==> config.mk <==
export PLATFORM = asap7
export DESIGN_NAME = ram_port_arbiter
export DESIGN_NICKNAME = d
export VERILOG_FILES = /design/src/rtl/ram_arb_pkg.sv /design/src/rtl/rd_tag_pipe.sv /design/src/rtl/ram_port_arbiter.sv
export SDC_FILE = /design/constraint.sdc
export NUM_CORES = 1
export LEC_CHECK = 0
export ABC_AREA = 0
export CORE_UTILIZATION = 55
export CORNER = BC
export DETAILED_ROUTE_END_ITERATION = 8
export DONT_BUFFER_PORTS = 1
export PLACE_DENSITY_LB_ADDON = 0.25
export RECOVER_POWER = 50
export SLEW_MARGIN = 20
export SYNTH_ARGS = -nofsm -noshare
export SYNTH_HDL_FRONTEND = slang
export SYNTH_SLANG_ARGS = --single-unit
==> constraint.sdc <==
# times in ps, capacitances in fF
create_clock -name clk_50M -period 315 [get_ports clk_50M]
set_input_delay 15.75 -clock clk_50M [delete_from_list [all_inputs] [get_ports clk_50M]]
set_output_delay 15.75 -clock clk_50M [all_outputs]
set_load 10 [all_outputs]
==> src/rtl/ram_arb_pkg.sv <==
// Shared defaults, FSM state encoding and requester ids for the RAM port arbiter.
package ram_arb_pkg;

  localparam int AW_DEF     = 8;
  localparam int DW_DEF     = 8;
  localparam int RD_LAT_DEF = 2;

  typedef enum logic [1:0] {
    ST_IDLE  = 2'd0,
    ST_ARB   = 2'd1,
    ST_CLEAR = 2'd2
  } arb_state_e;

  typedef enum logic {
    ID_A = 1'b0,
    ID_B = 1'b1
  } req_id_e;

endpackage

==> src/rtl/rd_tag_pipe.sv <==
// Tracks outstanding reads so each rvalid pulse lands RD_LAT cycles after its
// ram_rden cycle and is steered to the requester that issued the read.
module rd_tag_pipe
  import ram_arb_pkg::*;
#(
  parameter int RD_LAT = RD_LAT_DEF
) (
  input  logic    clk,
  input  logic    rst_n,
  input  logic    in_valid,
  input  req_id_e in_id,
  output logic    a_rvalid,
  output logic    b_rvalid
);

  logic [RD_LAT-1:0] valid_q, valid_d;
  logic [RD_LAT-1:0] id_q, id_d;

  always_comb begin
    valid_d = (valid_q << 1) | RD_LAT'(in_valid);
    id_d    = (id_q << 1) | RD_LAT'(logic'(in_id));
  end

  always_ff @(posedge clk or negedge rst_n) begin
    if (!rst_n) begin
      valid_q <= '0;
      id_q    <= '0;
    end else begin
      valid_q <= valid_d;
      id_q    <= id_d;
    end
  end

  assign a_rvalid = valid_q[RD_LAT-1] && (req_id_e'(id_q[RD_LAT-1]) == ID_A);
  assign b_rvalid = valid_q[RD_LAT-1] && (req_id_e'(id_q[RD_LAT-1]) == ID_B);

endmodule

==> src/rtl/ram_port_arbiter.sv <==
// Two-requester single-port RAM arbiter with round-robin tie break and a
// zero-fill clear sequence that owns the RAM port while it runs.
module ram_port_arbiter
  import ram_arb_pkg::*;
#(
  parameter int AW     = AW_DEF,
  parameter int DW     = DW_DEF,
  parameter int RD_LAT = RD_LAT_DEF
) (
  input  logic          clk_50M,
  input  logic          RST_N,
  input  logic          a_req,
  input  logic          a_we,
  input  logic [AW-1:0] a_addr,
  input  logic [DW-1:0] a_wdata,
  input  logic          b_req,
  input  logic          b_we,
  input  logic [AW-1:0] b_addr,
  input  logic [DW-1:0] b_wdata,
  output logic          a_gnt,
  output logic          b_gnt,
  output logic          a_rvalid,
  output logic          b_rvalid,
  output logic [DW-1:0] rdata,
  input  logic          clr_start,
  output logic          busy,
  output logic [AW-1:0] ram_address,
  output logic [DW-1:0] ram_data,
  output logic          ram_wren,
  output logic          ram_rden,
  input  logic [DW-1:0] ram_q
);

  arb_state_e    state_q, state_d;
  logic [AW-1:0] ram_address_q, ram_address_d;
  logic [DW-1:0] ram_data_q, ram_data_d;
  logic          ram_wren_q, ram_wren_d;
  logic          ram_rden_q, ram_rden_d;
  logic          a_gnt_q, a_gnt_d;
  logic          b_gnt_q, b_gnt_d;
  logic          busy_q, busy_d;
  req_id_e       last_q, last_d;

  logic          a_elig, b_elig, pick_b, arb_en;

  // A requester still holding req in its own grant cycle is already being served.
  assign a_elig = a_req && !a_gnt_q;
  assign b_elig = b_req && !b_gnt_q;
  assign pick_b = b_elig && (!a_elig || (last_q == ID_A));

  always_comb begin
    state_d       = state_q;
    ram_address_d = ram_address_q;
    ram_data_d    = ram_data_q;
    ram_wren_d    = 1'b0;
    ram_rden_d    = 1'b0;
    a_gnt_d       = 1'b0;
    b_gnt_d       = 1'b0;
    busy_d        = 1'b0;
    last_d        = last_q;
    arb_en        = 1'b0;

    case (state_q)
      ST_CLEAR: begin
        if (ram_address_q == '1) begin
          state_d = ST_IDLE;
          arb_en  = 1'b1;
        end else begin
          busy_d        = 1'b1;
          ram_wren_d    = 1'b1;
          ram_address_d = ram_address_q + AW'(1);
          ram_data_d    = '0;
        end
      end
      default: begin
        if (clr_start) begin
          state_d       = ST_CLEAR;
          busy_d        = 1'b1;
          ram_wren_d    = 1'b1;
          ram_address_d = '0;
          ram_data_d    = '0;
        end else begin
          arb_en  = 1'b1;
          state_d = (a_elig || b_elig) ? ST_ARB : ST_IDLE;
        end
      end
    endcase

    // The final clear cycle also arbitrates so a waiting request issues immediately.
    if (arb_en && (a_elig || b_elig)) begin
      ram_address_d = pick_b ? b_addr : a_addr;
      ram_data_d    = pick_b ? b_wdata : a_wdata;
      ram_wren_d    = pick_b ? b_we : a_we;
      ram_rden_d    = pick_b ? !b_we : !a_we;
      a_gnt_d       = !pick_b;
      b_gnt_d       = pick_b;
      last_d        = pick_b ? ID_B : ID_A;
    end
  end

  always_ff @(posedge clk_50M or negedge RST_N) begin
    if (!RST_N) begin
      state_q       <= ST_IDLE;
      ram_address_q <= '0;
      ram_data_q    <= '0;
      ram_wren_q    <= 1'b0;
      ram_rden_q    <= 1'b0;
      a_gnt_q       <= 1'b0;
      b_gnt_q       <= 1'b0;
      busy_q        <= 1'b0;
      last_q        <= ID_B;
    end else begin
      state_q       <= state_d;
      ram_address_q <= ram_address_d;
      ram_data_q    <= ram_data_d;
      ram_wren_q    <= ram_wren_d;
      ram_rden_q    <= ram_rden_d;
      a_gnt_q       <= a_gnt_d;
      b_gnt_q       <= b_gnt_d;
      busy_q        <= busy_d;
      last_q        <= last_d;
    end
  end

  rd_tag_pipe #(
    .RD_LAT(RD_LAT)
  ) u_rd_tag_pipe (
    .clk      (clk_50M),
    .rst_n    (RST_N),
    .in_valid (ram_rden_q),
    .in_id    (req_id_e'(b_gnt_q)),
    .a_rvalid (a_rvalid),
    .b_rvalid (b_rvalid)
  );

  assign ram_address = ram_address_q;
  assign ram_data    = ram_data_q;
  assign ram_wren    = ram_wren_q;
  assign ram_rden    = ram_rden_q;
  assign a_gnt       = a_gnt_q;
  assign b_gnt       = b_gnt_q;
  assign busy        = busy_q;
  assign rdata       = (a_rvalid || b_rvalid) ? ram_q : '0;

endmodule

==> asap7_excerpts/config.mk <==
# Excerpt of asap7/config.mk
# A value set with ?= is a default, which the design's own settings replace.
export DONT_USE_CELLS          = *x1p*_ASAP7* *xp*_ASAP7*
export DONT_USE_CELLS          += SDF* ICG*
export IO_PLACER_H             ?= M4
export IO_PLACER_V             ?= M5
export PLACE_DENSITY ?= 0.60
export MIN_ROUTING_LAYER       ?= M2
export MIN_CLK_ROUTING_LAYER   ?= M4
export MAX_ROUTING_LAYER       ?= M7
==> asap7_excerpts/tech.lef <==
# Excerpt of asap7/lef/asap7_tech_1x_201209.lef
LAYER M1
  TYPE ROUTING ;
  DIRECTION VERTICAL ;
  PITCH 0.036 ;
  WIDTH 0.018 ;
END M1
LAYER M2
  TYPE ROUTING ;
  DIRECTION HORIZONTAL ;
  WIDTH 0.018 ;
  PITCH 0.045 0.036 ;
END M2
LAYER M3
  TYPE ROUTING ;
  DIRECTION VERTICAL ;
  PITCH 0.036 ;
  WIDTH 0.018 ;
END M3
LAYER M4
  TYPE ROUTING ;
  DIRECTION HORIZONTAL ;
  PITCH 0.048 ;
  WIDTH 0.024 ;
END M4
LAYER M5
  TYPE ROUTING ;
  DIRECTION VERTICAL ;
  PITCH 0.048 ;
  WIDTH 0.024 ;
END M5
LAYER M6
  TYPE ROUTING ;
  DIRECTION HORIZONTAL ;
  PITCH 0.064 ;
  WIDTH 0.032 ;
END M6
LAYER M7
  TYPE ROUTING ;
  DIRECTION VERTICAL ;
  PITCH 0.064 ;
  WIDTH 0.032 ;
  TYPE ROUTING ;
  DIRECTION VERTICAL ;
END M7
# Excerpt of asap7/lef/asap7sc7p5t_28_R_1x_220121a.lef
SITE asap7sc7p5t
  CLASS CORE ;
  SIZE 0.054 BY 0.270 ;
END asap7sc7p5t
==> asap7_excerpts/setRC.tcl <==
# Excerpt of asap7/setRC.tcl
# Resistance in kohm and capacitance in fF, per um of wire. Final timing uses extracted values instead.
set_layer_rc -layer M2 -resistance 4.62311E-02 -capacitance 1.84542E-01
set_layer_rc -layer M3 -resistance 3.63251E-02 -capacitance 1.53955E-01
set_layer_rc -layer M4 -resistance 2.03083E-02 -capacitance 1.89434E-01
set_layer_rc -layer M5 -resistance 1.93005E-02 -capacitance 1.71593E-01
set_layer_rc -layer M6 -resistance 1.18619E-02 -capacitance 1.76146E-01
set_layer_rc -layer M7 -resistance 1.25311E-02 -capacitance 1.47030E-01
set_wire_rc -signal -resistance 3.23151E-02 -capacitance 1.73323E-01
set_wire_rc -clock -resistance 5.13971E-02 -capacitance 1.44549E-01
==> asap7_excerpts/cells.lib <==
/* Parts of the Liberty data used for synthesis and timing (excerpt, values as in the source).
   Cells: for some kinds of gate, the type with the most total area after synthesis of the first
   run. Some cells of the worst setup path after layout of the first run are included. Delay tables
   are given for some arcs of that path, cut to the rows and columns near its slews and loads. Where
   several tables fit an arc's edges, the slowest sets its delay; tables that set no delay on this
   path are left out. The other tables are samples, cut to their first index points. All files have
   the units and conditions of the first. Everything else is left out. */
/* asap7/lib/NLDM/asap7sc7p5t_AO_RVT_FF_nldm_211120.lib.gz */
library (asap7sc7p5t_AO_RVT_FF_nldm_211120) {
  delay_model : table_lookup;
  capacitive_load_unit (1,ff);
  leakage_power_unit : "1pW";
  time_unit : "1ps";
  voltage_unit : "1V";
  nom_temperature : 0;
  nom_voltage : 0.77;
  operating_conditions (PVT_0P77V_0C) {
    process : 1;
    temperature : 0;
    voltage : 0.77;
  }
  lu_table_template (delay_template_7x7_x1) {
    variable_1 : input_net_transition;
    variable_2 : total_output_net_capacitance;
  }
  cell (AO21x1_ASAP7_75t_R) {
    area : 0.08748;
    leakage_power () {
      value : 82.0151;
    }
    pin (Y) {
      direction : output;
      function : "(A1 * A2) + (B)";
      max_capacitance : 46.08;
    }
    pin (A1) {
      direction : input;
      capacitance : 0.620008;
      rise_capacitance : 0.620008;
      fall_capacitance : 0.611597;
    }
    pin (A2) {
      direction : input;
      capacitance : 0.634173;
      rise_capacitance : 0.634173;
      fall_capacitance : 0.634001;
    }
    pin (B) {
      direction : input;
      capacitance : 0.634463;
      rise_capacitance : 0.626818;
      fall_capacitance : 0.634463;
    }
  }
  cell (AOI211x1_ASAP7_75t_R) {
    area : 0.17496;
    pin (Y) {
      direction : output;
      function : "(!A1 * !B * !C) + (!A2 * !B * !C)";
      max_capacitance : 46.08;
      timing () {
        related_pin : "A2";
        timing_sense : negative_unate;
        timing_type : combinational;
        cell_rise (delay_template_7x7_x1) {
          index_1 ("10, 20");
          index_2 ("5.76, 11.52");
          values ( \
            "29.7402, 51.4834", \
            "31.5111, 53.3311" \
          );
        }
      }
    }
    pin (A1) {
      direction : input;
      capacitance : 0.91577;
      rise_capacitance : 0.9071;
      fall_capacitance : 0.91577;
    }
    pin (A2) {
      direction : input;
      capacitance : 0.997;
      rise_capacitance : 0.981187;
      fall_capacitance : 0.997;
    }
    pin (B) {
      direction : input;
      capacitance : 0.975073;
      rise_capacitance : 0.958762;
      fall_capacitance : 0.975073;
    }
    pin (C) {
      direction : input;
      capacitance : 1.05968;
      rise_capacitance : 1.05968;
      fall_capacitance : 1.05803;
    }
  }
  cell (AOI21x1_ASAP7_75t_R) {
    area : 0.11664;
    pin (Y) {
      direction : output;
      function : "(!A1 * !B) + (!A2 * !B)";
      max_capacitance : 23.04;
      timing () {
        related_pin : "B";
        timing_sense : negative_unate;
        timing_type : combinational;
        when : "(A1 * !A2)";
        cell_rise (delay_template_7x7_x1) {
          index_1 ("5, 10, 20");
          index_2 ("0.36, 0.72, 1.44, 2.88");
          values ( \
            "6.58224, 7.57425, 9.47029, 13.229", \
            "8.05003, 9.04459, 10.9626, 14.6989", \
            "10.1169, 11.4443, 13.8547, 17.8818" \
          );
        }
      }
    }
    pin (A1) {
      direction : input;
      capacitance : 1.23979;
      rise_capacitance : 1.22328;
      fall_capacitance : 1.23979;
    }
    pin (A2) {
      direction : input;
      capacitance : 1.08977;
      rise_capacitance : 1.08884;
      fall_capacitance : 1.08977;
    }
    pin (B) {
      direction : input;
      capacitance : 1.24162;
      rise_capacitance : 1.24162;
      fall_capacitance : 1.23913;
    }
  }
  cell (AOI22x1_ASAP7_75t_R) {
    area : 0.1458;
    pin (Y) {
      direction : output;
      function : "(!A1 * !B1) + (!A1 * !B2) + (!A2 * !B1) + (!A2 * !B2)";
      max_capacitance : 46.08;
      timing () {
        related_pin : "A1";
        timing_sense : negative_unate;
        timing_type : combinational;
        when : "(A2 * !B1 * B2)";
        cell_fall (delay_template_7x7_x1) {
          index_1 ("20, 40");
          index_2 ("0.72, 1.44");
          values ( \
            "8.01352, 9.9181", \
            "9.64191, 12.0172" \
          );
        }
      }
    }
    pin (A1) {
      direction : input;
      capacitance : 1.19891;
      rise_capacitance : 1.19891;
      fall_capacitance : 1.18192;
    }
    pin (A2) {
      direction : input;
      capacitance : 1.33496;
      rise_capacitance : 1.33496;
      fall_capacitance : 1.33453;
    }
    pin (B1) {
      direction : input;
      capacitance : 1.10319;
      rise_capacitance : 1.10246;
      fall_capacitance : 1.10319;
    }
    pin (B2) {
      direction : input;
      capacitance : 1.24856;
      rise_capacitance : 1.23395;
      fall_capacitance : 1.24856;
    }
  }
}
/* asap7/lib/NLDM/asap7sc7p5t_INVBUF_RVT_FF_nldm_220122.lib.gz */
library (asap7sc7p5t_INVBUF_RVT_FF_nldm_211120) {
  lu_table_template (delay_template_7x7_x1) {
    variable_1 : input_net_transition;
    variable_2 : total_output_net_capacitance;
  }
  cell (BUFx3_ASAP7_75t_R) {
    area : 0.08748;
    pin (Y) {
      direction : output;
      function : "A";
      max_capacitance : 92.16;
      timing () {
        related_pin : "A";
        timing_sense : positive_unate;
        timing_type : combinational;
        cell_rise (delay_template_7x7_x1) {
          index_1 ("20, 40, 80");
          index_2 ("2.88, 5.76, 11.52, 23.04");
          values ( \
            "17.495, 20.3944, 25.6585, 35.9459", \
            "21.1285, 24.0605, 29.4169, 39.6587", \
            "25.8579, 28.8689, 34.2457, 44.549" \
          );
        }
      }
    }
    pin (A) {
      direction : input;
      capacitance : 0.693513;
      rise_capacitance : 0.693366;
      fall_capacitance : 0.693513;
    }
  }
}
/* asap7/lib/NLDM/asap7sc7p5t_SIMPLE_RVT_FF_nldm_211120.lib.gz */
library (asap7sc7p5t_SIMPLE_RVT_FF_nldm_250407) {
  lu_table_template (delay_template_7x7) {
    variable_1 : input_net_transition;
    variable_2 : total_output_net_capacitance;
  }
  power_lut_template (power_template_7x7) {
    variable_1 : input_transition_time;
    variable_2 : total_output_net_capacitance;
  }
  cell (AND2x2_ASAP7_75t_R) {
    area : 0.08748;
    cell_leakage_power : 91.3895;
    leakage_power () {
      value : 91.3895;
    }
    pin (Y) {
      direction : output;
      function : "(A * B)";
      max_capacitance : 92.16;
      internal_power () {
        related_pin : "B";
        rise_power (power_template_7x7) {
          index_1 ("5, 10, 20");
          index_2 ("1.44, 2.88, 5.76");
          values ( \
            "0.577474, 0.596758, 0.615319", \
            "0.568742, 0.585598, 0.606037", \
            "0.557753, 0.568179, 0.590072" \
          );
        }
      }
    }
    pin (A) {
      direction : input;
      capacitance : 0.565527;
      rise_capacitance : 0.565527;
      fall_capacitance : 0.554236;
    }
    pin (B) {
      direction : input;
      capacitance : 0.577011;
      rise_capacitance : 0.576139;
      fall_capacitance : 0.577011;
    }
  }
  cell (OR3x2_ASAP7_75t_R) {
    area : 0.10206;
    pin (Y) {
      direction : output;
      function : "(A) + (B) + (C)";
      max_capacitance : 92.16;
      timing () {
        related_pin : "C";
        timing_sense : positive_unate;
        timing_type : combinational;
        cell_fall (delay_template_7x7) {
          index_1 ("10, 20, 40, 80");
          index_2 ("1.44, 2.88, 5.76");
          values ( \
            "25.3237, 28.2422, 32.9567", \
            "27.023, 29.9376, 34.6591", \
            "29.9781, 32.9546, 37.7433", \
            "34.5943, 37.6557, 42.5685" \
          );
        }
      }
    }
    pin (A) {
      direction : input;
      capacitance : 0.654571;
      rise_capacitance : 0.654571;
      fall_capacitance : 0.653536;
    }
    pin (B) {
      direction : input;
      capacitance : 0.613134;
      rise_capacitance : 0.601292;
      fall_capacitance : 0.613134;
    }
    pin (C) {
      direction : input;
      capacitance : 0.643408;
      rise_capacitance : 0.630368;
      fall_capacitance : 0.643408;
    }
  }
}
/* asap7/lib/NLDM/asap7sc7p5t_SEQ_RVT_FF_nldm_220123.lib */
library (asap7sc7p5t_SEQ_RVT_FF_nldm_220123) {
  lu_table_template (delay_template_7x7) {
    variable_1 : input_net_transition;
    variable_2 : total_output_net_capacitance;
  }
  power_lut_template (passive_power_template_7x1) {
    variable_1 : input_transition_time;
  }
  cell (DFFASRHQNx1_ASAP7_75t_R) {
    area : 0.37908;
    leakage_power () {
      value : 190.671;
    }
    pin (QN) {
      direction : output;
      function : "IQN";
      max_capacitance : 46.08;
      timing () {
        related_pin : "CLK";
        timing_sense : non_unate;
        timing_type : rising_edge;
        cell_fall (delay_template_7x7) {
          index_1 ("20, 40");
          index_2 ("2.88, 5.76, 11.52");
          values ( \
            "51.0991, 60.73, 76.2625", \
            "55.2367, 64.8754, 80.4174" \
          );
        }
      }
    }
    pin (CLK) {
      direction : input;
      capacitance : 0.503152;
      rise_capacitance : 0.503152;
      fall_capacitance : 0.502958;
      internal_power () {
        when : "(!D * !RESETN * !SETN * !QN)";
        rise_power (passive_power_template_7x1) {
          index_1 ("5, 10, 20");
          values ( \
            "0.3345, 0.32966, 0.324972" \
          );
        }
      }
    }
    pin (D) {
      direction : input;
      capacitance : 0.623429;
      rise_capacitance : 0.623429;
      fall_capacitance : 0.620511;
    }
    pin (RESETN) {
      direction : input;
      capacitance : 0.802909;
      rise_capacitance : 0.802909;
      fall_capacitance : 0.800303;
    }
    pin (SETN) {
      direction : input;
      capacitance : 1.16446;
      rise_capacitance : 1.16211;
      fall_capacitance : 1.16446;
    }
    ff (IQN,IQNN) {
      clear : "!SETN";
      clocked_on : "CLK";
      next_state : "!D";
      preset : "!RESETN";
    }
  }
}
After elaboration in Yosys (flattened, before gate mapping)
Cells that the tools add are included.

word-level totals
  register bits after elaboration = 28
  bits in latches = 0
  memory bits (writable) = 0
  memory bits (read-only) = 0
  input port bits = 47
  output and inout bits = 31
  logic and storage cells = 64
  memories = 0

cells by class
  add/subtract/negate cells = 1
  multiply operators = 0
  div/mod/pow operators = 0
  order comparisons = 0
  equality and inequality tests = 4
  shifts and indexed selects = 0
  multiplexer cells = 27
  bitwise gates (word level) = 4
  reductions and logical operators = 17

operators with widths
  cell                   number
  $mux W8                10
  $mux W1                14
  $add A8 B1 Y8 const B  1
  $eq A8 B8 Y1 const B   1
  $logic_and A1 B1 Y1    6
  $logic_not A1 Y1       6
  $mux W2                3
  $or A2 B1 Y2           2
  $logic_or A1 B1 Y1     3
  $ne A3 B3 Y1 const B   1
  $reduce_bool A3 Y1     1
  $eq A2 B2 Y1 const B   1
  $ne A2 B2 Y1 const B   1
  $not A1 Y1             2
  $reduce_and A2 Y1      1

Logic depth before layout (Yosys ltp)
Gate-level depths: netlist of the first run.

  word-level depth = 7
  gate-level depth with buffers = 6
  mapped depth without buffers = 5

Hierarchy
Synthesis of the first run repeated with hierarchy kept, for this count alone.

second synthesis, totals
  cell total of the unflattened synthesis = 148
  area total of the unflattened synthesis = 21.666 um^2

by module, submodules not included
  module            times used  cells each  area an instance (um^2)  seq. area each (um^2)
  ram_port_arbiter  1           138         19.727                   9.098
  rd_tag_pipe       1           10          1.939                    1.516

Worst setup path after synthesis of the first run
OpenSTA, ideal clock, no wires.

  path kind = flip-flop to flip-flop
  start = register ram_address_q[0] (netlist: ram_address[0])
  end = register ram_address_q[0] (netlist: ram_address[0])
  library setup time = 14.7 ps
  arrival time = 202.1 ps
  required time = 300.3 ps
  path slack = 98.3 ps
  stages on the path, launching flop included = 6
  path buffers = 0
  clock period less this slack = 216.7 ps
  path through = DFFASRHQNx1 > OR4x2 > OR3x2 > AOI211x1 > AO32x1 > OA21x2

on the way
  cells in the longest elaborated chain, start to end = 6
  elaborated cells on any way between the ends = 11
  those cells by class = 1 x add/sub; 2 x eq/ne; 5 x mux; 3 x reduce/logical

RTL lines
  what                                                                   RTL line                 text
  start: declaration                                                     ram_port_arbiter.sv:35   logic [AW-1:0] ram_address_q, ram_address_d;
  start signal: assignment                                               ram_port_arbiter.sv:114  ram_address_q <= ram_address_d;
  parallel branches: the longest is 6 deep, another holds $add A8 B1 Y8  n/a

Parallel ways; which one is timed is not known. The select of a mux whose other input is x is not followed.
A chain may end at the register's enable or synchronous reset.

Worst setup path in the final report of the first run
  start = register ram_address_q[0] (netlist: ram_address[0])
  end = register ram_address_q[3] (netlist: ram_address[3])

Same word-level chain as after synthesis.

Cells and area after synthesis of the first run, for the excerpt's cell types
instances and area
  cell              number  total area (um^2)
  DFFASRHQNx1       28      10.614
  AND2x2            30      2.624
  AO21x1            24      2.100
  AOI21x1           4       0.467
  AOI22x1           2       0.292
  AOI211x1          1       0.175
  OR3x2             1       0.102
  other types (23)  78      6.955
  total             168     23.328

Cell delays on the worst setup path of the routed design of the first run
Extracted parasitics: loads include the wires, and delays are computed at the effective capacitance, not at the whole load.

start of the path
  path kind = flip-flop to flip-flop
  launch clock arrival = 38.0 ps

arcs
  cell         timing arc  edge in and out  input wire delay (ps)  input transition (ps)  load capacitance (fF)  arc delay (ps)  arrival at the output (ps)
  DFFASRHQNx1  CLK to QN   rise to fall     0.0                    35.9                   4.56                   59.8            97.8
  OR4x2        A to Y      fall to fall     0.4                    37.0                   4.39                   42.1            140.3
  OR3x2        C to Y      fall to fall     0.5                    21.0                   4.85                   33.2            174.0
  AOI211x1     A2 to Y     fall to rise     0.3                    19.8                   7.66                   38.3            212.6
  BUFx3        A to Y      rise to rise     0.6                    74.6                   8.38                   30.3            243.5
  AOI22x1      A1 to Y     rise to fall     0.4                    21.9                   0.75                   8.2             252.2
  BUFx2        A to Y      fall to fall     0.1                    14.7                   1.32                   16.3            268.6
  AOI21x1      B to Y      fall to rise     0.1                    6.9                    0.75                   8.2             276.9

at the end point
  arrival time = 277.0 ps
  required time = 342.7 ps
  path slack = 65.8 ps

==> results of run 1 <==
-- registers in the layout, summed over array words and instances (netlist names) --
signal and cells:
ram_address 8, ram_data 8, state_q 2, u_rd_tag_pipe.id_q 2, u_rd_tag_pipe.valid_q 2, a_gnt 1, b_gnt 1, busy 1
last_q 1, ram_rden 1, ram_wren 1
-- what timing repair did --
item                                   in CTS  in global routing
endpoints found under the hold margin      45                  2
hold buffers                               35                  3
resized for setup                           0                  0
-- per-stage QoR --
step	hold WS [ps]	instance area (um2)
after CTS	0.410	28.4
after detailed placement	-0.536	25.6
after global routing	1.25	28.6
final	0.855	28.6
after floorplan	-10.0	24.5
after global placement	-1.73	25.6
-- cell families (layout without fill, tap and decap cells) --
kind of cell,Yosys count,in the layout,synth area share
and+or+nand+nor,48,48,0.189
buffers and inverters,33,72,0.0700
other,1,28,0.00188
DFF,28,28,0.455
AOI/OAI and AO/OA,58,58,0.284
-- Yosys cell counts (all sizes together) --
library cell,count,area (um2)
AND2,30,2.62
AND3,3,0.262
AO21,24,2.10
AO22,9,1.20
AO221,4,0.627
AO222,1,0.175
AO31,1,0.233
AO32,1,0.117
AOI21,4,0.467
AOI211,1,0.175
AOI22,2,0.292
BUF,4,0.365
DFFASRHQN,28,10.6
INV,29,1.27
NAND2,3,0.262
NOR2,5,0.437
NOR3,1,0.160
OA21,5,0.510
OA211,2,0.233
OA22,1,0.146
OAI21,3,0.350
OR2,2,0.204
OR3,2,0.233
OR4,2,0.233
TIEHI,1,0.0437
-- cell type report --
cell class	count	share of cell area
Multi-Input combinational cell	106	0.385
Sequential cell	28	0.371
Timing Repair Buffer	39	0.0998
Tap cell	46	0.0468
Inverter	29	0.0443
Tie cell	28	0.0428
Clock buffer	3	0.00764
Clock inverter	1	0.00255
-- layer usage --
metal | up-vias | global-route usage
M1 | 670 | -
M2 | 976 | 0.195
M3 | 181 | 0.188
M4 | 35 | 0.0369
M5 | 0 | 0.0319
M6 | 0 | 0
M7 | - | 0
-- power by group --
| group | internal [mW] | switching [mW] | leakage [nW] |
|---|---|---|---|
| sequential | 0.118 | 0.0254 | 3.00 |
| combinational | 0.0625 | 0.111 | 10.3 |
| clock | 0.0151 | 0.0419 | 0.179 |
-- worst min-delay path, cell delays in order --
cell	delay, ps
BUFx2	10
BUFx2	12
BUFx2	12
BUFx2	17
-- worst max-delay path by stage --
stage,start,end,cells past startpoint
floorplan,ram_address[0],ram_address[0],5
CTS,ram_address[0],ram_address[3],7
global placement,ram_address[0],ram_address[1],5
finish,ram_address[0],ram_address[3],7
global route,ram_address[0],ram_address[3],7
detailed placement,ram_address[0],ram_address[1],5
==> run summary, run 1 <==
Max Clk Rate: 4010 MHz
Routed Antenna Nets: 0
IO buf count: 0
YS warnings: 1
number of DRC markers in iteration 0: 49
most frequent cells in the layout: 41 x BUFx2, 30 x AND2x2, 29 x INVx1
Residual DRC: 0
cts bufs inserted: 3
Die X: 8.51 um
register area share after synthesis: 0.455
worst skew pair latency: 39 ps
Power Dens Cells: 13100 mW/mm2
WP data required: 343 ps
area grow syn2layout: 22.7%
global-route wire length before repair: 828 um
Die Ht: 8.51 um
DR WL M4: 86 um
die area: 72.5 um2
top layer in use: M5
status: completed
Crit Path Class: register to register
worst slack, placed: 77.0 ps
Yosys reg bits: 28
Core ar.: 40.2 um2
largest net degree at the start of global routing: 25
Worst slew margin: 0.696
Layout Nets: 282
Critical path buffers and inverters: 2
total global-route track usage: 0.0922
clock tree buffer depth: 2
Setup crit end kind: register
DR vias/cell: 6.65
worst reg2reg endpoint: ram_address[3]
clock-pin slew on the worst setup and hold paths: 36 ps
worst vdd ir: 0.00442 V
Synth cell types: 30
Clock Skews: 3.89 ps
Post-Syn Area: 23.3 um2
proportion of layout cells with a drive suffix above 1: 0.397
Slowest-stage cell, CP: DFFASRHQNx1
Max Slew Vio Count: 0
reg2reg start: ram_address[0]
period utilization: 0.791
routed via count: 1862
grt total ovfl: 0
# diodes: 0
clk sinks: 28
deepest level of the CTS H-tree: 1
critical path's largest stage delay: 60 ps
placed insts: 238
Min Clock Period, post-route: 249 ps
delay-heaviest family, CP: simple AND/OR/NAND/NOR gates
CTS tree: done
number of global-route vias before repair: 1801
CP Launch Type: register
final hold vios: 0
Hold Path Class: input pin to async pin
Filler Cells Inserted: 212
max-cap violations: 0
unrepaired setup endpoints after global routing: no
setup violators final: 0
root buf cell: BUFx2
gpl congestion: 0.534
commonest non-fill, non-tap cell in the layout: BUFx2
initial core utilization: 0.580
footprint of the multi-input gates: 11.0 um2
DP Wirelength: 399 um
Register-to-Register Setup Slack: 66 ps
DR WL M3: 248 um
Arr. time, crit path: 277 ps
postcts setup bufs: 0
P_leak: 13.5 nW
setup tns final: 0 ps
Finished Layout Cells: 280
Final WS setup: 65.8 ps
num rows: 23
Mapped Avg Cell Area: 0.139 um2
CP Cell Sequence: OR4x2, OR3x2, AOI211x1, BUFx3, AOI22x1, BUFx2, AOI21x1
final core utilization: 0.712
Worst R2R Path Depth: 7
IO Count: 78
Routed Wire Length: 543 um
Synth Instances: 168
Overall Power: 374 uW
drt pass-1 iters: 3
Reg area: 10.6 um2
Routed WL per cell: 1.94 um
crit-path max FO: 11
worst-margin pin slew: 97.2 ps
M2 Wirelength: 172 um
Power figures use the tool's default switching activity.
==> run 2, diff against run 1 <==
--- a/config.mk
+++ b/config.mk
@@ -5,7 +5,7 @@
 export SDC_FILE = /design/constraint.sdc
 export NUM_CORES = 1
 export LEC_CHECK = 0
-export ABC_AREA = 0
+export ABC_AREA = 1
 export CORE_UTILIZATION = 55
 export CORNER = BC
 export DETAILED_ROUTE_END_ITERATION = 8
==> constraint.sdc (replaced) <==
# times in ps, capacitances in fF
create_clock -name clk_50M -period 240 [get_ports clk_50M]
set_input_delay 12 -clock clk_50M [delete_from_list [all_inputs] [get_ports clk_50M]]
set_output_delay 12 -clock clk_50M [all_outputs]
set_load 10 [all_outputs]
==> run 2 against run 1 <==
Net effect:
- total power decreased by 36%
- design area increased by 16%
- via count increased by 6.1%
- setup slack got worse by 48 ps
- largest power group is now registers
- final cell count increased by 22%
- global-route usage decreased by 0.85 points
- clock power increased by 32%
- combinational power decreased by 68%
- critical path depth unchanged
- sequential share of layout area decreased by 5.0 points
- critical path type unchanged
==> run summary, run 2 <==
drt pass-1 iters: 2
Arr. time, crit path: 249 ps
gpl congestion: 0.504
Crit Path Class: register to register
clk sinks: 28
largest cells by area after synthesis: DFFASRHQNx1 40%, NAND2x1 9.0%, INVx1 8.3%
global-route wire length before repair: 860 um
Filler Cells Inserted: 279
part of the power in registers: 0.453
DR WL M3: 237 um
register area share after synthesis: 0.404
Min Clock Period, post-route: 222 ps
final hold vios: 0
WP data required: 267 ps
Layout Nets: 340
DP Wirelength: 377 um
clock-pin slew on the worst setup and hold paths: 37 ps
grt total ovfl: 0
post-synth top area share: 0.404
Worst slew margin: 0.726
Mapped Avg Cell Area: 0.126 um2
post-place instance area: 29.0 um2
Hold Path Class: input pin to register
number of DRC markers in iteration 0: 22
Routed Wire Length: 511 um
num rows: 25
Synth cell types: 21
Yosys reg bits: 28
clock tree buffer depth: 2
switching power: 84.1 uW
commonest non-fill, non-tap cell in the layout: BUFx2
IO Count: 78
total global-route track usage: 0.0838
CP Launch Point: ram_address[0]
setup violators final: 0
crit-path max FO: 8
# diodes: 0
reg2reg start: ram_address[0]
DR vias/cell: 5.78
Routed WL per cell: 1.49 um
setup tns final: 0 ps
Synth area leader: DFFASRHQNx1
Die X: 8.92 um
Overall Power: 240 uW
area grow syn2layout: 26.0%
Max Slew Vio Count: 0
unrepaired setup endpoints after global routing: no
proportion of layout cells with a drive suffix above 1: 0.315
internal cell power: 155 uW
routed via count: 1976
hold path cells: 6
Residual DRC: 0
worst vdd ir: 0.00299 V
most frequent cell after synthesis: INVx1
logic gate share of total power: 0.233
Routed Antenna Nets: 0
Synth Instances: 208
status: completed
largest net degree at the start of global routing: 28
worst skew pair latency: 39 ps
Core ar.: 46.3 um2
CTS tree: done
worst-margin pin slew: 87.7 ps
root buf cell: BUFx2
Synth async-reset ratio: 1.00
PostCTS Resize Cnt: 0
Global Route M3 Usage: 0.170
max-cap violations: 0
post-route cell area: 33.1 um2
Max Clk Rate: 4500 MHz
Power Dens Cells: 7230 mW/mm2
Switching Share: 0.351
Clock Skews: 4.93 ps
postcts setup bufs: 0
Post-Syn Area: 26.3 um2
M4 Track Usage GR: 0.0420
YS warnings: 1
number of global-route vias before repair: 2025
P_leak: 16.4 nW
cts bufs inserted: 3
worst reg2reg endpoint: ram_data[4]
die area: 79.5 um2
Setup crit end kind: register
Clk pwr share: 0.314
M2 usage: 0.175
Top FF cell, synth: DFFASRHQNx1
CP Launch Type: register
Die Ht: 8.92 um
Post-CTS Hold Fix Bufs: 53
Worst R2R Path Depth: 7
M2 Wirelength: 172 um
top cells by count, synth: 50 x INVx1, 28 x DFFASRHQNx1, 27 x NAND2x1
IO buf count: 0
initial core utilization: 0.568
period utilization: 0.927
final core utilization: 0.716
gr busiest metal: M2
hold path start: a_addr[4]
Register-to-Register Setup Slack: 18 ps
Hold Crit Endpoint: ram_address[4]
deepest level of the CTS H-tree: 1
DR WL M4: 73 um
most frequent cells in the layout: 57 x BUFx2, 50 x INVx1, 28 x DFFASRHQNx1, 28 x TIEHIx1, 27 x NAND2x1
## run 2: cell count changes in the layout (fill, tap and decap cells not counted), moves of 3 or more
cell	delta
BUFx3	+3
AND2x2	-18
AO221x2	-3
AOI21x1	+14
NAND2x1	+24
AO21x1	-19
NOR2x1	+19
BUFx2	+16
INVx1	+21
OAI22x1	+8
AO22x1	-8
NOR2x2	+4
## run 2: cells by family after synthesis
family	synth area share
buffers and inverters	0.105
DFF	0.404
other	0.00166
AOI/OAI and AO/OA	0.190
and+or+nand+nor	0.300
## run 2: area by class of cell
class                           count  area [um2]  area share
Inverter                           51        2.25      0.0678
Sequential cell                    28        10.6       0.320
Clock buffer                        3       0.219     0.00660
Tap cell                           50        1.46      0.0440
Multi-Input combinational cell    122        12.9       0.388
Tie cell                           28        1.22      0.0370
Timing Repair Buffer               59        4.43       0.134
Clock inverter                      1      0.0729     0.00220
## run 2: worst max-delay path by stage
stage | end | slack (ps)
2_1_floorplan | ram_address[6] | 42
3_3_place_gp | ram_data[0] | 41
3_5_place_dp | ram_data[5] | 39
4_1_cts | ram_rden | 20
5_1_grt | ram_data[4] | 10
6_report | ram_data[4] | 18
## run 2: layer usage
layer  vias to the layer above  part of all wire
M1                         764                 -
M2                        1032              0.34
M3                         142              0.46
M4                          38              0.14
M5                           0             0.053
M6                           0                 0
M7                           -                 0
## run 2: worst max-delay path: stages (launching register included)
cell         delay (ps)
DFFASRHQNx1          61
NOR2x2               17
NAND2x2              14
OAI21x1              37
NAND3x2              21
BUFx3                26
OAI22x1              13
BUFx2                16
## run 2: metrics by stage
stage,instances,hold slack [ps],worst slack [ps]
after global routing,342,1.66,9.63
final,342,1.79,17.6
after CTS,342,2.36,20.4
after global placement,285,-4.28,41.4
after floorplan,235,-13.8,41.5
after detailed placement,285,-4.36,39.4
## run 2: power by group through the flow
stage          Combinational (mW)  Sequential, mW  Clock, mW
2_1_floorplan              0.0314           0.112          0
3_3_place_gp               0.0328           0.112          0
3_5_place_dp               0.0329           0.112          0
4_1_cts                    0.0556           0.108     0.0752
5_1_grt                    0.0589           0.108     0.0798
6_report                   0.0558           0.108     0.0753
==> run 3, diff against run 2 <==
--- a/config.mk
+++ b/config.mk
@@ -6,8 +6,9 @@
 export NUM_CORES = 1
 export LEC_CHECK = 0
 export ABC_AREA = 1
-export CORE_UTILIZATION = 55
+export CORE_UTILIZATION = 40
 export CORNER = BC
+export CTS_CLUSTER_SIZE = 40
 export DETAILED_ROUTE_END_ITERATION = 8
 export DONT_BUFFER_PORTS = 1
 export PLACE_DENSITY_LB_ADDON = 0.25
==> run 3 against run 2 <==
Net effect:
- wire length grew 1.8%
- non-clock buffer count stayed put
- final cell count grew 2.3%
- sequential cell count did not move
- combinational power hardly changed
- sequential share of layout area decreased by 0.25 points
- design area is 0.79% higher
- die area rose by 29%
- clock power rose by 2%
- via count fell by 1.8%
- critical path type unchanged
- critical endpoint is now ram_data[3]
- largest cell class unchanged
==> run summary, run 3 (synthesis gave the netlist of run 2 again) <==
status: completed
period utilization: 0.935
routed via count: 1940
final core utilization: 0.530
number of global-route vias before repair: 1947
Core ar.: 63.0 um2
final hold vios: 0
Power Dens Cells: 7220 mW/mm2
postcts setup bufs: 0
Worst slew margin: 0.714
largest net degree at the start of global routing: 28
critical path's largest stage delay: 60 ps
worst skew pair latency: 40 ps
root buf cell: BUFx2
P_leak: 16.5 nW
hold path cells: 6
crit-path max FO: 8
setup violators final: 0
Die Ht: 10.1 um
clk sinks: 28
number of DRC markers in iteration 0: 22
DP Wirelength: 392 um
Clock Skews: 4.15 ps
Hold Crit Endpoint: ram_address[2]
post-place instance area: 29.2 um2
Residual DRC: 0
Max Slew Vio Count: 0
Register-to-Register Setup Slack: 16 ps
proportion of layout cells with a drive suffix above 1: 0.318
Min Clock Period, post-route: 224 ps
worst vdd ir: 0.00254 V
post-route cell area: 33.4 um2
deepest level of the CTS H-tree: 1
DR vias/cell: 5.54
global-route wire length before repair: 848 um
cts bufs inserted: 3
footprint of the multi-input gates: 12.9 um2
# diodes: 0
Overall Power: 241 uW
Slowest-stage cell, CP: DFFASRHQNx1
commonest non-fill, non-tap cell in the layout: BUFx2
worst-margin pin slew: 91.4 ps
Worst R2R Path Depth: 7
setup tns final: 0 ps
clock tree buffer depth: 2
CTS tree: done
Routed Wire Length: 520 um
Layout Nets: 340
total global-route track usage: 0.0651
die area: 102 um2
Crit Path Class: register to register
worst reg2reg endpoint: ram_data[3]
max-cap violations: 0
Hold Path Class: input pin to register
hold path start: a_addr[2]
Reg area: 10.6 um2
Arr. time, crit path: 253 ps
grt total ovfl: 0
CP Launch Type: register
initial core utilization: 0.417
area grow syn2layout: 27.0%
most frequent cells in the layout: 56 x BUFx2, 49 x INVx1, 28 x DFFASRHQNx1, 28 x TIEHIx1, 27 x NAND2x1
clock-pin slew on the worst setup and hold paths: 37 ps
IO buf count: 0
num rows: 29
IO Count: 78
CP Launch Point: ram_address[1]
CP Cell Sequence: NOR2x2, NAND2x2, OAI21x1, NAND3x2, BUFx3, OAI22x1, BUFx2
WP data required: 269 ps
Routed Antenna Nets: 0
reg2reg start: ram_address[1]
gpl congestion: 0.530
unrepaired setup endpoints after global routing: no
drt pass-1 iters: 2
Filler Cells Inserted: 373
Die X: 10.1 um
Max Clk Rate: 4460 MHz
Routed WL per cell: 1.49 um
Setup crit end kind: register
[run 3: changes by cell type in the layout (fill, tap and decap cells not counted)]
cell | before | now
BUFx2 | 57 | 56
BUFx3 | 4 | 5
INVx1 | 50 | 49
INVx2 | 1 | 2
[run 3: per-stage QoR]
stage               setup WS (ps)  std cells  hold WS (ps)
global route                 8.54        350          1.39
global placement             37.3        293         -4.00
finish                       15.6        350          1.60
detailed placement           34.0        293         -4.04
floorplan                    41.5        235         -13.8
CTS                          7.51        350         0.766
[run 3: layer usage]
metal,track usage,part of all wire,vias up,routed length (um)
M2,0.137,0.37,1024,194
M4,0.0341,0.13,35,65
M5,0.0232,0.052,0,27
M7,0,0,-,0
M3,0.125,0.45,117,232
M1,-,-,764,-
M6,0,0,0,0
[run 3: cell type report]
cell class / count / share of cell area
Tap cell: 58 / 0.0506
Timing Repair Buffer: 59 / 0.133
Inverter: 51 / 0.0677
Multi-Input combinational cell: 122 / 0.385
Tie cell: 28 / 0.0367
Sequential cell: 28 / 0.318
Clock buffer: 3 / 0.00655
Clock inverter: 1 / 0.00218
[run 3: power by group]
part	internal [mW]	switching, mW	total [mW]
Combinational	0.0273	0.0286	0.0559
Sequential	0.108	0	0.108
Clock	0.0199	0.0569	0.0768
Total	0.156	0.0855	0.241
[run 3: critical path: cells and delay by family, from the launching register on]
| kind | cells | cell delay [ps] |
|---|---|---|
| simple gates | 3 | 58 |
| buf+inv | 2 | 42 |
| flops | 1 | 60 |
| compound gates | 2 | 49 |
[run 3: repair_timing]
action / in CTS / in global routing
setup endpoints to repair: 0 / 1
hold buffers: 53 / 0
resized for setup: 0 / 1
endpoints found under the hold margin: 48 / 0
[run 3: worst max-delay path by stage]
stage | end | slack (ps) | cells past startpoint
6_report | ram_data[3] | 16 | 7
5_1_grt | ram_data[7] | 9 | 7
3_3_place_gp | ram_data[7] | 37 | 6
3_5_place_dp | ram_wren | 34 | 5
2_1_floorplan | ram_address[6] | 42 | 7
4_1_cts | ram_rden | 8 | 7
